[config.mk]
export PLATFORM = asap7
export DESIGN_NAME = uart_rx
export DESIGN_NICKNAME = d
export VERILOG_FILES = /design/src/rtl/uart_pkg.sv /design/src/rtl/uart_rx_sync.sv /design/src/rtl/uart_rx.sv
export SDC_FILE = /design/constraint.sdc
export NUM_CORES = 1
export LEC_CHECK = 0
export ABC_AREA = 1
export BUFFER_PORTS_ARGS = -buffer_cell BUFx2_ASAP7_75t_R
export CORE_MARGIN = 1
export CORE_UTILIZATION = 50
export CORNER = BC
export DETAILED_ROUTE_END_ITERATION = 16
export PLACE_DENSITY = 0.8
export SLEW_MARGIN = 25
export SYNTH_ARGS = -nofsm -noshare
export SYNTH_HDL_FRONTEND = slang
export SYNTH_SLANG_ARGS = --single-unit
[constraint.sdc]
# times in ps, capacitances in fF
create_clock -name clk -period 200 [get_ports clk]
set_input_delay 20 -clock clk [delete_from_list [all_inputs] [get_ports clk]]
set_output_delay 20 -clock clk [all_outputs]
set_load 3 [all_outputs]
[src/rtl/uart_pkg.sv]
// UART receiver shared definitions.
// FSM state encoding, parity sense constants and default bit timing.
package uart_pkg;

  typedef enum logic [2:0] {
    IDLE,
    START,
    DATA,
    PARITY,
    STOP,
    BREAK
  } state_e;

  localparam logic PARITY_EVEN = 1'b0;
  localparam logic PARITY_ODD  = 1'b1;

  localparam int CLKS_PER_BIT_DEF = 16;

endpackage

[src/rtl/uart_rx_sync.sv]
// Two-flop synchronizer for the asynchronous serial line.
// Both stages reset to 1 so an idle line never looks like a start bit.
module uart_rx_sync (
  input  logic clk,
  input  logic rst_n,
  input  logic d,
  output logic q
);

  logic [1:0] ff_q;
  logic [1:0] ff_d;

  // shift the raw line through two stages
  always_comb begin
    ff_d = {ff_q[0], d};
  end

  // synchronizer stages, idle-high on reset
  always_ff @(posedge clk) begin
    if (!rst_n) begin
      ff_q <= 2'b11;
    end else begin
      ff_q <= ff_d;
    end
  end

  assign q = ff_q[1];

endmodule

[src/rtl/uart_rx.sv]
// UART receiver: 8 data bits, optional parity, one stop bit.
// Mid-bit sampling driven by a 16-bit per-bit cycle counter.
module uart_rx
  import uart_pkg::*;
#(
  parameter int CLKS_PER_BIT = CLKS_PER_BIT_DEF,
  parameter int DATA_BITS    = 8
) (
  input  logic       clk,
  input  logic       rst_n,
  input  logic       rx,
  input  logic       parity_en,
  input  logic       parity_type,
  output logic [7:0] data_out,
  output logic       data_valid,
  output logic       parity_err,
  output logic       frame_err,
  output logic       busy
);

  localparam logic [15:0] HALF = 16'(CLKS_PER_BIT / 2 - 1);
  localparam logic [15:0] FULL = 16'(CLKS_PER_BIT - 1);
  localparam logic [2:0]  LAST = 3'(DATA_BITS - 1);

  logic rx_s;

  uart_rx_sync u_sync (
    .clk   (clk),
    .rst_n (rst_n),
    .d     (rx),
    .q     (rx_s)
  );

  state_e      state_q, state_d;
  logic [15:0] cnt_q, cnt_d;
  logic [2:0]  bit_q, bit_d;
  logic [7:0]  shift_q, shift_d;
  logic        pen_q, pen_d;
  logic        ptype_q, ptype_d;
  logic        perr_q, perr_d;
  logic [7:0]  data_q, data_d;
  logic        valid_q, valid_d;
  logic        perr_out_q, perr_out_d;
  logic        ferr_q, ferr_d;
  logic        busy_q, busy_d;

  // next-state and output computation for the receive FSM
  always_comb begin
    state_d    = state_q;
    cnt_d      = cnt_q;
    bit_d      = bit_q;
    shift_d    = shift_q;
    pen_d      = pen_q;
    ptype_d    = ptype_q;
    perr_d     = perr_q;
    data_d     = data_q;
    valid_d    = 1'b0;
    perr_out_d = perr_out_q;
    ferr_d     = ferr_q;
    unique case (state_q)
      IDLE: begin
        if (!rx_s) begin
          state_d = START;
          cnt_d   = '0;
          bit_d   = '0;
        end
      end
      START: begin
        if (cnt_q == HALF) begin
          cnt_d = '0;
          if (!rx_s) begin
            state_d = DATA;
            bit_d   = '0;
            pen_d   = parity_en;
            ptype_d = parity_type;
            perr_d  = 1'b0;
          end else begin
            state_d = IDLE;
          end
        end else begin
          cnt_d = cnt_q + 16'd1;
        end
      end
      DATA: begin
        if (cnt_q == FULL) begin
          cnt_d   = '0;
          shift_d = {rx_s, shift_q[7:1]};
          bit_d   = bit_q + 3'd1;
          if (bit_q == LAST) begin
            state_d = pen_q ? PARITY : STOP;
          end
        end else begin
          cnt_d = cnt_q + 16'd1;
        end
      end
      PARITY: begin
        if (cnt_q == FULL) begin
          cnt_d   = '0;
          perr_d  = rx_s != ((^shift_q) ^ ptype_q);
          state_d = STOP;
        end else begin
          cnt_d = cnt_q + 16'd1;
        end
      end
      STOP: begin
        if (cnt_q == FULL) begin
          cnt_d      = '0;
          data_d     = shift_q;
          valid_d    = 1'b1;
          perr_out_d = perr_q & pen_q;
          ferr_d     = ~rx_s;
          state_d    = rx_s ? IDLE : BREAK;
        end else begin
          cnt_d = cnt_q + 16'd1;
        end
      end
      BREAK: begin
        if (rx_s) begin
          state_d = IDLE;
        end
      end
      default: begin
        state_d = IDLE;
      end
    endcase
    busy_d = (state_d != IDLE);
  end

  // state and registered outputs
  always_ff @(posedge clk) begin
    if (!rst_n) begin
      state_q    <= IDLE;
      cnt_q      <= '0;
      bit_q      <= '0;
      shift_q    <= '0;
      pen_q      <= 1'b0;
      ptype_q    <= 1'b0;
      perr_q     <= 1'b0;
      data_q     <= '0;
      valid_q    <= 1'b0;
      perr_out_q <= 1'b0;
      ferr_q     <= 1'b0;
      busy_q     <= 1'b0;
    end else begin
      state_q    <= state_d;
      cnt_q      <= cnt_d;
      bit_q      <= bit_d;
      shift_q    <= shift_d;
      pen_q      <= pen_d;
      ptype_q    <= ptype_d;
      perr_q     <= perr_d;
      data_q     <= data_d;
      valid_q    <= valid_d;
      perr_out_q <= perr_out_d;
      ferr_q     <= ferr_d;
      busy_q     <= busy_d;
    end
  end

  assign data_out   = data_q;
  assign data_valid = valid_q;
  assign parity_err = perr_out_q;
  assign frame_err  = ferr_q;
  assign busy       = busy_q;

endmodule
# Yosys cells after proc, flatten, opt, wreduce, memory -nomap -nowiden
# Index checks and enable logic that the tools add are counted.
[word_totals]
mem_bits_rw = 0
input_bits = 5
latchBits = 0
word_cells = 70
memories = 0
ff_bits = 47
out_inout_bits = 12
rom_bits = 0
[classes]
n_eq_ne = 14
n_shift = 0
bitwise_logic = 3
mux = 24
n_reduce_logical = 14
order_cmp = 0
mul = 0
n_addsub = 2
n_div = 0
[op_table]
columns = ["cell", "n"]
rows = [
  ["16-bit 2-to-1 mux", 3],
  ["16-bit one-hot mux with 3 select lines", 1],
  ["3-bit 2-to-1 mux", 12],
  ["3-bit one-hot mux with 6 select lines", 1],
  ["16-bit by 1-bit adder with 16-bit output (second input constant)", 1],
  ["16-bit by 3-bit == test with 1-bit output (second input constant)", 1],
  ["16-bit by 4-bit == test with 1-bit output (second input constant)", 1],
  ["2-bit inequality test (second input constant)", 5],
  ["3-bit == test (second input constant)", 3],
  ["3-bit one-hot mux with 3 select lines", 1],
  ["3-bit nonzero test", 3],
  ["2-bit AND reduction", 4],
  ["8-bit parity", 1],
  ["3-bit by 2-bit == test with 1-bit output (second input constant)", 2],
  ["3-bit AND reduction", 2],
  ["1-bit 2-to-1 mux", 4],
  ["4-bit AND reduction", 1],
  ["3-bit by 1-bit adder with 3-bit output (second input constant)", 1],
  ["3-bit by 1-bit == test with 1-bit output (second input constant)", 1],
  ["3-bit zero test", 1],
  ["3-bit OR reduction", 1],
  ["2-bit 2-to-1 mux", 1],
  ["1-bit one-hot mux with 2 select lines", 1],
  ["2-bit nonzero test", 1],
  ["other kinds (4)", 4],
]

# Longest topological paths before layout
# Gate-level depths: netlist of the first run.
[logic_depth]
word_depth = 5
ltp_mapped = 11
depth_no_buf = 10

# By module
# From an unflattened synthesis of the first run, not the netlist that was laid out.
[hier_totals]
cells_unflattened = 305
area_unflattened_um2 = 37.704
[by_module_without_submodules]
columns = ["mod", "n_inst", "cells_each", "seq_area_each_um2", "area_per_inst_um2"]
rows = [
  ["uart_rx", 1, 299, 13.122, 36.727],
  ["uart_rx_sync", 1, 6, 0.583, 0.977],
]

# Worst setup path before layout of the first run
# Ideal clock, no wire load.
[synth_path]
path_type = "reg-to-reg"
startpoint = "reg cnt_q[11]"
endpoint = "reg cnt_q[12]"
period_less_slack_ps = 205.9
slack_ps = -5.9
arrival_ps = 190.9
path_buffers = 1
setup_ps = 15.0
path_stages_with_launch = 10
required_time_ps = 185.0
cell_sequence = "DFFHQNx1 NAND2x2 NOR2x2 AND2x4 NAND2x2 OAI21x1 INVx2 OAI21x1 BUFx12f AOI21x1"
[synth_via]
elab_chain_len = 3
word_cells_on_any_way = 6
cone_classes = "1 x add/sub; 2 x eq/ne; 3 x mux"
[synth_lines]
columns = ["element", "line_no", "rtl"]
rows = [
  ["from (decl)", "uart_rx.sv:35", "logic [15:0] cnt_q, cnt_d;"],
  ["from (signal assigned)", "uart_rx.sv:146", "cnt_q <= cnt_d;"],
  ["16-bit by 1-bit adder with 16-bit output (tied with other cells)", "-", ""],
  ["16-bit 2-to-1 mux (on tied branches)", "-", ""],
  ["16-bit one-hot mux with 3 select lines (*)", "uart_rx.sv:60", "unique case (state_q)"],
]
# Every way passes the cells marked *; elsewhere a longest branch is shown, timed or not.
# A chain may end at the register's enable or synchronous reset.

# Worst setup path in the final report of the first run
[layout_path]
startpoint = "reg cnt_q[7]"
endpoint = "reg cnt_q[6]"
[layout_via]
elab_chain_len = 3
word_cells_on_any_way = 5
cone_classes = "2 x eq/ne; 3 x mux"
[layout_lines]
columns = ["element", "line_no"]
rows = [
  ["16-bit by 3-bit == test with 1-bit output / 16-bit by 4-bit == test with 1-bit output (equally long branches)", "-"],
  ["16-bit 2-to-1 mux (on tied branches)", "-"],
  ["16-bit one-hot mux with 3 select lines (*)", "uart_rx.sv:60"],
]
# Marked as above.

==> results of run 1 <==
power groups by stage:
stage / logic [mW] / registers, mW / clock network [mW]
2_1_floorplan: 0.0391 / 0.371 / 0
3_3_place_gp: 0.0429 / 0.371 / 0
3_5_place_dp: 0.0433 / 0.372 / 0
4_1_cts: 0.0470 / 0.358 / 0.255
5_1_grt: 0.0506 / 0.359 / 0.265
6_report: 0.0486 / 0.358 / 0.253
state kept, by name, indices dropped and copies added (netlist names):
name / flops
cnt_q: 16
data_valid: 1
state_q: 3
parity_err: 1
busy: 1
bit_q: 3
u_sync.ff_q: 2
pen_q: 1
ptype_q: 1
frame_err: 1
data_out: 8
perr_q: 1
shift_q: 8
final cells by class:
type                    instances  area (µm²)
clock buffers                   6       0.802
clock inverters                 2       0.467
fillers                       417        30.2
inverters                      57        2.60
multi-input cells             200        22.6
flip-flops and latches         47        13.7
well taps                      64        1.87
repair buffers                 55        4.69
layer usage:
metal	routed length, µm	vias to the layer above	global-route usage, %
M1	-	1082	-
M2	254	1375	15.6
M3	306	97	13.1
M4	45	13	1.66
M5	10	0	1.55
M6	0	0	0
M7	0	-	0
layout by cell type, fill, tap and decap left out:
cell / instances
BUFx10: 1
OA21x2: 18
AOI21x1: 11
NOR3x1: 4
BUFx6f: 1
NOR2x1: 29
BUFx24: 1
AOI22x1: 1
BUFx2: 25
AOI211x1: 4
NAND2x1: 30
OAI21x1: 12
AND2x2: 12
NAND3x1: 7
INVx2: 5
AND2x4: 1
CKINVDCx6p67: 1
INVx6: 1
XOR2x2: 15
OA211x2: 9
NOR2x2: 13
INVx3: 1
OR2x2: 1
INVx1: 51
AND3x1: 12
DFFHQNx2: 2
NOR3x2: 1
NAND2x2: 10
DFFHQNx1: 45
BUFx3: 33
OR4x1: 2
AO21x1: 8
synthesized netlist by cell type:
library cell  count  share of area, %
NOR2x1           29               6.3
AND2x4            1              0.36
AOI211x1          4               1.7
XOR2x2           15               6.0
BUFx2             2              0.36
OR2x2             1              0.22
NOR3x2            1              0.73
DFFHQNx1         47                34
NOR2x2           13               4.7
OR4x1             2              0.51
NAND3x1           7               2.8
BUFx12f           1              0.66
NAND2x1          30               6.6
BUFx6f            4               1.5
OAI21x1          12               3.5
NAND2x2          10               3.6
OA211x2           9               2.6
AOI22x1           1              0.36
AND2x2           12               2.6
AO21x1            8               1.7
INVx3             1              0.18
OA21x2           18               4.6
AOI21x1          11               3.2
NOR3x1            4               1.6
INVx2             4              0.58
AND3x1           12               2.6
BUFx3             1              0.22
INVx1            52               5.7
critical path, delay by kind of cell, from the launching register on:
family                 cells  cell delay (ps)
AOI/OAI and AO/OA          3               40
buffers and inverters      1               23
DFF                        1               48
and+or+nand+nor            4               66
repair_timing:
item | 4_1_cts | 5_1_grt
setup endpoints to repair | 6 | 19
pin swaps | 1 | 8
endpoints found under the hold margin | 3 | 0
gates resized for setup | 1 | 2
setup buffers | 2 | 10
hold buffers | 4 | 0
worst min path at each step:
| stage | depth (start not counted) | end | slack, ps | start |
|---|---|---|---|---|
| after global routing | 3 | cnt_q[13]$_SDFFE_PN0P_ | 2 | rst_n |
| final | 3 | cnt_q[13]$_SDFFE_PN0P_ | 1 | rst_n |
| after detailed placement | 1 | u_sync.ff_q[1]$_SDFF_PN1_ | 31 | u_sync.ff_q[0]$_SDFF_PN1_ |
| after global placement | 1 | u_sync.ff_q[1]$_SDFF_PN1_ | 31 | u_sync.ff_q[0]$_SDFF_PN1_ |
| after CTS | 3 | cnt_q[13]$_SDFFE_PN0P_ | 2 | rst_n |
| after floorplan | 1 | u_sync.ff_q[0]$_SDFF_PN1_ | 25 | rx |
logic make-up after synthesis:
kind of cell | synth area share [%]
buf+inv | 9.15
xor+xnor | 6.02
compound gates | 17.8
flops | 34.3
simple gates | 32.8
stage by stage:
stage	instances	utilization, %	hold WS, ps
detailed placement	407	57.3	30.8
CTS	421	59.6	1.99
global placement	407	57.3	30.7
global route	431	60.8	2.14
finish	431	60.8	1.30
floorplan	312	-	25.2
==> run metrics, run 1 <==
reg-to-reg startpoint=cnt_q[7]$_SDFFE_PN0P_; PortBufs=16; Post-DP HPWL=~470 µm; layout cell share with drive strength beyond 1=approximately 41%; DRC=0; final worst-path cycle share=97.8%; Final min period=roughly 200 ps; Slew Limit Headroom=a little over four fifths; initial core utilization=a little over 50%; Worst-Skew Late Latency=around 45 ps; worst path cell trace=NAND2x1, NOR2x1, NAND2x1, OAI21x1, NAND2x1, OAI21x1, BUFx10, AOI211x1; first-pass GRT wire length=1050 µm; Placeable Area=between 70 and 80 µm²; wirelength, routed=616 µm; outcome=completed; Clk pin slew, worst setup/hold paths=36 ps; setup_tns=0 ps; Pre-antenna DRT Iters=2; clock tree from TritonCTS=built; Num CTS Buffers=5; clk buf depth=2; worst r2r dst=cnt_q[6]$_SDFFE_PN0P_; Synth Area per Inst=approximately 0.13 µm²; wire per inst=about 1.4 µm; CP dominant cell by count=NAND2x1; Reg2Reg Depth=8; worst path arrival time=between 200 and 250 ps; crit-path max FO=15; Slew Limit Fails=0; Sw Ratio=25.8%; Worst setup EP type=flip-flop; final hold viol count=0; Cells after Synth=312; Crit. Startpoint=cnt_q[7]$_SDFFE_PN0P_; vias=2,567; total global routing overflow=0; CP max stage delay=roughly 48 ps; clock power share=38.3%; Cell Int Power=between 400 and 500 µW; Place WS=2.60 ps; nets@finish=371; 1st-iter DRT viols=81; overall power=roughly 660 µW; Placed Area=around 44 µm²; GR Util All Layers=6.59%; vias in the first global route=between 2,000 and 2,500; largest net degree at the start of global routing=18; Area Overhead vs Synth=17.0%; Fin Clk Skew=5.61 ps; sequential share of power=a little over half; Netlist cell types=28; VDD IR max=slightly below 8 mV; PD cells=approximately 14,000 nW/µm²; CP endpoint=cnt_q[6]$_SDFFE_PN0P_; fin area=46.8 µm²; clock root cell=BUFx2; setup ws final=4.46 ps; Worst EP required=234 ps; final setup vio count=0; YS warnings=1; Fmax=around 5000 MHz; Gate power share=under 10%; antenna cell count=0; width of the die=between 10 and 15 µm; Netlist Area Pre-Place=40.0 µm²; Rows=32; vias per cell=5.96; Boundary Pins=17; sequential area share after synthesis=34.3%; CP max stage cell=DFFHQNx1; die height=approximately 11 µm; worst hold path class=primary input to flip-flop; Worst setup SP type=flip-flop; DRT antenna net count=0; syn_nets=~320; H-Tree Depth=2; Placer Congestion=roughly 0.53; Leakage=roughly 33 nW; Yosys reg bits=47; Max Cap Viol=0; CTS sink cnt=47; Worst Tran Pin Value=approximately 50 ps; Die Area=roughly 120 µm²; CP Class=flip-flop to flip-flop; R2R Setup Slk=4 ps; Net Sw Power=around 170 µW
(Power assumes the default switching activity.)
==> inputs of run 2 (changes only) <==
--- a/config.mk
+++ b/config.mk
@@ -15,4 +15,6 @@
 export SLEW_MARGIN = 25
 export SYNTH_ARGS = -nofsm -noshare
 export SYNTH_HDL_FRONTEND = slang
+export SYNTH_HIERARCHICAL = 1
+export SYNTH_MINIMUM_KEEP_SIZE = 0
 export SYNTH_SLANG_ARGS = --single-unit
==> run metrics, run 2 <==
outcome=completed; PD cells=13,100 nW/µm² (-7.0%); Worst-Skew Late Latency=43 ps (-3 ps); wire per inst=1.44 µm (+0.62%); crit-path max FO=10 (-5); Post-DP HPWL=471 µm (-0.34%); Top FF cell, synth=DFFHQNx1; compound-gate portion of the synthesized area=17.4% (-0.35 points); final hold viol count=0 (unchanged); layout cell share with drive strength beyond 1=38.8% (-2.3 points); sequential share of power=61.7% (+7.4 points); Max Cap Viol=0 (unchanged); Biggest register=cnt_q; post-synth top area share=36.3% (+2.1 points); Placer Congestion=0.576 (+8.9%); DRC=0 (unchanged); VDD IR max=3.97 mV (-49%); Rows=31 (-3.1%); Worst EP required=234 ps (about the same); die height=10.7 µm (-2.4%); simple-gate share of the synthesized area=31.9% (-0.91 points); most frequent cells in the layout=INVx1, DFFHQNx1, NAND2x1; DRT M2 WL=239 µm (-5.9%); Cells after Synth=305 (-2.2%); CP Class=flip-flop to flip-flop; clock tree from TritonCTS=built; GR Util All Layers=6.75% (+0.16 points); RSZ-0062 raised after global routing=true; Net Sw Power=160 µW (-6.3%); async set-reset flop share out of synthesis=0% (unchanged); Sw Ratio=27.5% (+1.7 points); M3 WL=314 µm (+2.6%); XOR/XNOR share of the synthesized area=5.53% (-0.49 points); clock root cell=BUFx2; Fin Clk Skew=4.60 ps (-1.01 ps); most frequent cell after synthesis=INVx1; # fillers=361 (-13%); wirelength, routed=604 µm (-1.9%); main combinational cell family by area after synthesis=simple AND/OR/NAND/NOR gates; Worst setup EP type=flip-flop; clock power share=30.7% (-7.6 points); Worst setup SP type=flip-flop; Post-synth top cells=INVx1, DFFHQNx1, NAND2x1; post-synthesis adder-cell area fraction=0% (unchanged); Area Overhead vs Synth=17.2%; Netlist cell types=31 (+11%); DRT antenna net count=0 (unchanged); Synth Area per Inst=0.124 µm² (-3.6%); total global routing overflow=0 (unchanged); Worst Tran Pin Value=66.2 ps (+16.4 ps); first-pass GRT wire length=1010 µm (-4.3%); Pre-antenna DRT Iters=3 (+1); Slew Limit Headroom=79.3% (-5.1 points); top cells by area, synth=DFFHQNx1, NAND2x1, INVx1, OA21x2, NOR2x1; sequential area share after synthesis=36.3% (+2.1 points); largest net degree at the start of global routing=17 (-1); final setup vio count=0 (unchanged); Placeable Area=72.3 µm² (-6.1%); Largest register FFs=16 (unchanged); hold slack final=7.85 ps (+6.55 ps); Synth area leader=DFFHQNx1; register area=13.7 µm² (+0.11%); final worst-path cycle share=97.6% (-0.19 points); Final min period=195 ps (-0.384 ps); H-Tree Depth=2 (unchanged); CTS sink cnt=47 (unchanged); 1st-iter DRT viols=52 (-36%); YS warnings=33 (+32); Netlist Area Pre-Place=37.7 µm² (-5.7%); Num CTS Buffers=5 (unchanged); Gate power share=7.6% (+0.2 points); vias in the first global route=2,415 (-1.8%); Slew Limit Fails=0 (unchanged); utilization after layout=61.1% (+0.33 points); nets@finish=362 (-2.4%); Fmax=5120 MHz (+0.20%); vias=2,523 (-1.7%); Yosys reg bits=47 (unchanged); PortBufs=16 (unchanged); vias per cell=6.01 (+0.86%); antenna cell count=0 (unchanged); Leakage=31.2 nW (-5.2%); Clk pin slew, worst setup/hold paths=36 ps (about the same); Boundary Pins=17 (unchanged); worst path arrival time=229 ps (about the same); worst hold path class=primary input to flip-flop; Top Metal Used=M5; Die Area=114 µm² (-4.7%); syn_nets=310 (-2.2%); Cell Int Power=420 µW (-14%); detailed-routed wire length on M4=41 µm (-8.9%); initial core utilization=52.1% (+0.19 points); most common cell after layout, fill and taps aside=INVx1; width of the die=10.7 µm (-2.4%); multi-input logic area=20.8 µm² (-8.0%); clk buf depth=2 (unchanged)
run 2: cell types whose count changed in the layout (fill, tap and decap cells not counted), sizes merged, moves of 4 or more:
cell / delta
AND3: +8
AND4: +4
AO22: +10
AOI211: -4
BUF: -5
NOR2: -15
OA211: -7
OAI21: -6
XOR2: -5
run 2: logic make-up after synthesis:
group	after synthesis
AND/OR/NAND/NOR	120
XOR/XNOR	13
AO/OA/AOI/OAI	59
buffers and inverters	66
flip-flops	47
run 2: final timing paths:
path                              from                   endpoint  slack, ps  cells past startpoint
max             cnt_q[15]$_SDFFE_PN0P_    parity_err$_SDFFE_PN0P_          5                      8
min                          parity_en         pen_q$_SDFFE_PN0P_          8                      4
max reg2reg     cnt_q[15]$_SDFFE_PN0P_    parity_err$_SDFFE_PN0P_          5                      8
min reg2reg  u_sync/ff_q[0]$_SDFF_PN1_  u_sync/ff_q[1]$_SDFF_PN1_         36                      1
run 2: metal layers:
| layer | up-vias | GRT usage, % |
|---|---|---|
| M6 | 0 | 0 |
| M4 | 11 | 1.69 |
| M7 | - | 0 |
| M1 | 1065 | - |
| M2 | 1354 | 15.2 |
| M3 | 93 | 14.3 |
| M5 | 0 | 1.35 |
run 2: per-stage QoR:
stage / setup TNS (ps) / setup slack [ps] / power [mW] / std cells / cell area, µm²
5_1_grt: -3.23 / -0.794 / 0.595 / 420 / 44.2
2_1_floorplan: 0 / 1.94 / 0.402 / 305 / 37.7
6_report: 0 / 4.85 / 0.580 / 420 / 44.2
3_3_place_gp: 0 / 5.02 / 0.411 / 400 / 42.2
4_1_cts: 0 / 1.92 / 0.579 / 412 / 43.3
3_5_place_dp: 0 / 1.13 / 0.411 / 400 / 42.2
run 2: cell type report:
type / count / share of cell area (%)
Multi-Input combinational cell: 193 / 47.1
Sequential cell: 47 / 31.1
Timing Repair Buffer: 51 / 9.73
Inverter: 59 / 6.00
Tap cell: 62 / 4.09
Clock inverter: 3 / 1.12
Clock buffer: 5 / 0.825
run 2: what timing repair did:
action | in CTS | in global routing
gates cloned | 0 | 1
hold buffers | 3 | 0
gates resized for setup | 0 | 5
endpoints found under the hold margin | 3 | 0
pin swaps | 0 | 6
setup endpoints to repair | 1 | 26
setup buffers | 1 | 7
run 2: critical path, stage by stage (launching register included):
cell,delay (ps)
DFFHQNx1,49
BUFx3,20
NAND2x1,11
NOR2x1,10
NAND2x1,15
NOR2x1,13
NAND2x1,17
OA21x2,28
AO22x1,19
run 2: power groups by stage:
| stage | logic (mW) | clock network [mW] | registers (mW) |
|---|---|---|---|
| finish | 0.0441 | 0.178 | 0.358 |
| global route | 0.0458 | 0.191 | 0.358 |
| CTS | 0.0425 | 0.179 | 0.357 |
| detailed placement | 0.0400 | 0 | 0.371 |
| global placement | 0.0397 | 0 | 0.371 |
| floorplan | 0.0304 | 0 | 0.372 |
==> inputs of run 3 (changes only) <==
--- a/config.mk
+++ b/config.mk
@@ -6,12 +6,12 @@
 export NUM_CORES = 1
 export LEC_CHECK = 0
 export ABC_AREA = 1
-export BUFFER_PORTS_ARGS = -buffer_cell BUFx2_ASAP7_75t_R
 export CORE_MARGIN = 1
 export CORE_UTILIZATION = 50
 export CORNER = BC
 export DETAILED_ROUTE_END_ITERATION = 16
-export PLACE_DENSITY = 0.8
+export DONT_BUFFER_PORTS = 1
+export PLACE_DENSITY = 0.78
 export SLEW_MARGIN = 25
 export SYNTH_ARGS = -nofsm -noshare
 export SYNTH_HDL_FRONTEND = slang
==> run metrics, run 3 (synthesis results as in run 2) <==
worst path arrival time=232 ps (+4 ps); final hold viol count=0 (unchanged); CTS sink cnt=47 (unchanged); DRC=0 (unchanged); largest net degree at the start of global routing=22 (+5); nets@finish=345 (-4.7%); DRT antenna net count=0 (unchanged); Worst Tran Pin Value=80.1 ps (+13.9 ps); crit-path max FO=5 (-5); Biggest register=cnt_q; first-pass GRT wire length=975 µm (-3.2%); Area Overhead vs Synth=15.4%; CP max stage cell=DFFHQNx1; fin area=43.5 µm² (-1.5%); wire per inst=1.49 µm (+3.4%); most frequent cells in the layout=INVx1, DFFHQNx1, NAND2x1; total global routing overflow=0 (unchanged); H-Tree Depth=2 (unchanged); antenna cell count=0 (unchanged); Worst setup EP type=flip-flop; width of the die=10.7 µm (unchanged); CP max stage delay=52 ps (+3 ps); die height=10.7 µm (unchanged); worst path cell trace=INVx1, NAND2x1, NOR2x1, NAND2x1, OAI21x1, OAI21x1, NOR2x2, NOR2x2, AND3x2; VDD IR max=5.08 mV (+28%); final instance count without filler cells=403 (-4.0%); worst hold path class=primary input to flip-flop; Worst-Skew Late Latency=45 ps (+2 ps); clock tree from TritonCTS=built; setup_tns=0 ps (unchanged); # fillers=373 (+3.3%); CP Class=flip-flop to flip-flop; hold slack final=1.08 ps (-6.77 ps); Placed Area=40.7 µm² (-3.4%); RSZ-0062 raised after global routing=true; Slew Limit Fails=0 (unchanged); Worst EP required=235 ps (about the same); Placer Congestion=0.566 (-1.8%); vias=2,436 (-3.4%); Post-DP HPWL=454 µm (-3.6%); most common cell after layout, fill and taps aside=INVx1; Num CTS Buffers=5 (unchanged); clk buf depth=2 (unchanged); layout cell share with drive strength beyond 1=35.8% (-3.0 points); Max Cap Viol=0 (unchanged); PD cells=15,000 nW/µm² (+14%); Die Area=114 µm² (unchanged); outcome=completed; utilization after layout=60.2% (-0.93 points); Final min period=197 ps (+2.31 ps); 1st-iter DRT viols=32 (-38%); Leakage=30.6 nW (-1.9%); Rows=31 (unchanged); setup ws final=2.54 ps (-2.31 ps); clock root cell=BUFx2; vias in the first global route=2,330 (-3.5%); Largest register FFs=16 (unchanged); final worst-path cycle share=98.7% (+1.2 points); Boundary Pins=17 (unchanged); Cells after DPL=381 (-4.8%); vias per cell=6.04 (+0.62%); Clk pin slew, worst setup/hold paths=37 ps (about the same); final setup vio count=0 (unchanged); Pre-antenna DRT Iters=2 (-1); wirelength, routed=599 µm (-0.83%); Fin Clk Skew=4.82 ps (+0.223 ps); overall power=653 µW (+13%); register area=13.7 µm² (-0.11%); PortBufs=0 (-16); Placeable Area=72.3 µm² (unchanged); multi-input logic area=21.0 µm² (+0.91%); Place WS=1.29 ps (+0.162 ps); initial core utilization=52.1% (unchanged); Worst setup SP type=flip-flop; Slew Limit Headroom=75.0% (-4.3 points); GR Util All Layers=6.55% (-0.20 points); Fmax=5060 MHz (-1.2%)
==> run 3: area by class of cell <==
cell class	instances	share of cell area (%)
Multi-Input combinational cell	193	48.3
Clock inverter	2	1.07
Clock buffer	6	1.84
Timing Repair Buffer	34	7.04
Inverter	59	6.06
Tap cell	62	4.15
Sequential cell	47	31.6
==> run 3: routing by layer <==
layer  GRT usage [%]  vias up  wire (µm)
M7                 0        -          0
M6                 0        0          0
M5              1.61        0         12
M4              1.73       14         40
M3              13.7       95        301
M2              14.6     1297        244
M1                 -     1030          -
==> run 3: repair_timing <==
action	in CTS	in global routing
setup buffers	1	6
gates resized for setup	1	4
setup endpoints to repair	4	15
gates cloned	0	1
hold endpoints to repair	31	0
hold buffers	6	0
pin swaps	0	5
==> run 3: critical path, delay by kind of cell (launching register included) <==
kind / cells / cell delay [ps]
buffers and inverters: 1 / 15
DFF: 1 / 52
AOI/OAI and AO/OA: 2 / 22
and+or+nand+nor: 6 / 98
==> run 3: worst paths after layout <==
path | from | endpoint | slack (ps) | cells past startpoint
setup reg to reg | cnt_q[0]$_SDFFE_PN0P_ | cnt_q[4]$_SDFFE_PN0P_ | 3 | 9
hold reg to reg | u_sync/ff_q[0]$_SDFF_PN1_ | u_sync/ff_q[1]$_SDFF_PN1_ | 35 | 1
setup / recovery | cnt_q[0]$_SDFFE_PN0P_ | cnt_q[4]$_SDFFE_PN0P_ | 3 | 9
hold / removal | rst_n | u_sync/ff_q[1]$_SDFF_PN1_ | 1 | 2
==> run 3: power by group <==
part / switching [mW] / internal (mW) / total [mW]
sequential: 0.00201 / 0.355 / 0.357
combinational: 0.0268 / 0.0159 / 0.0427
clock: 0.139 / 0.114 / 0.253
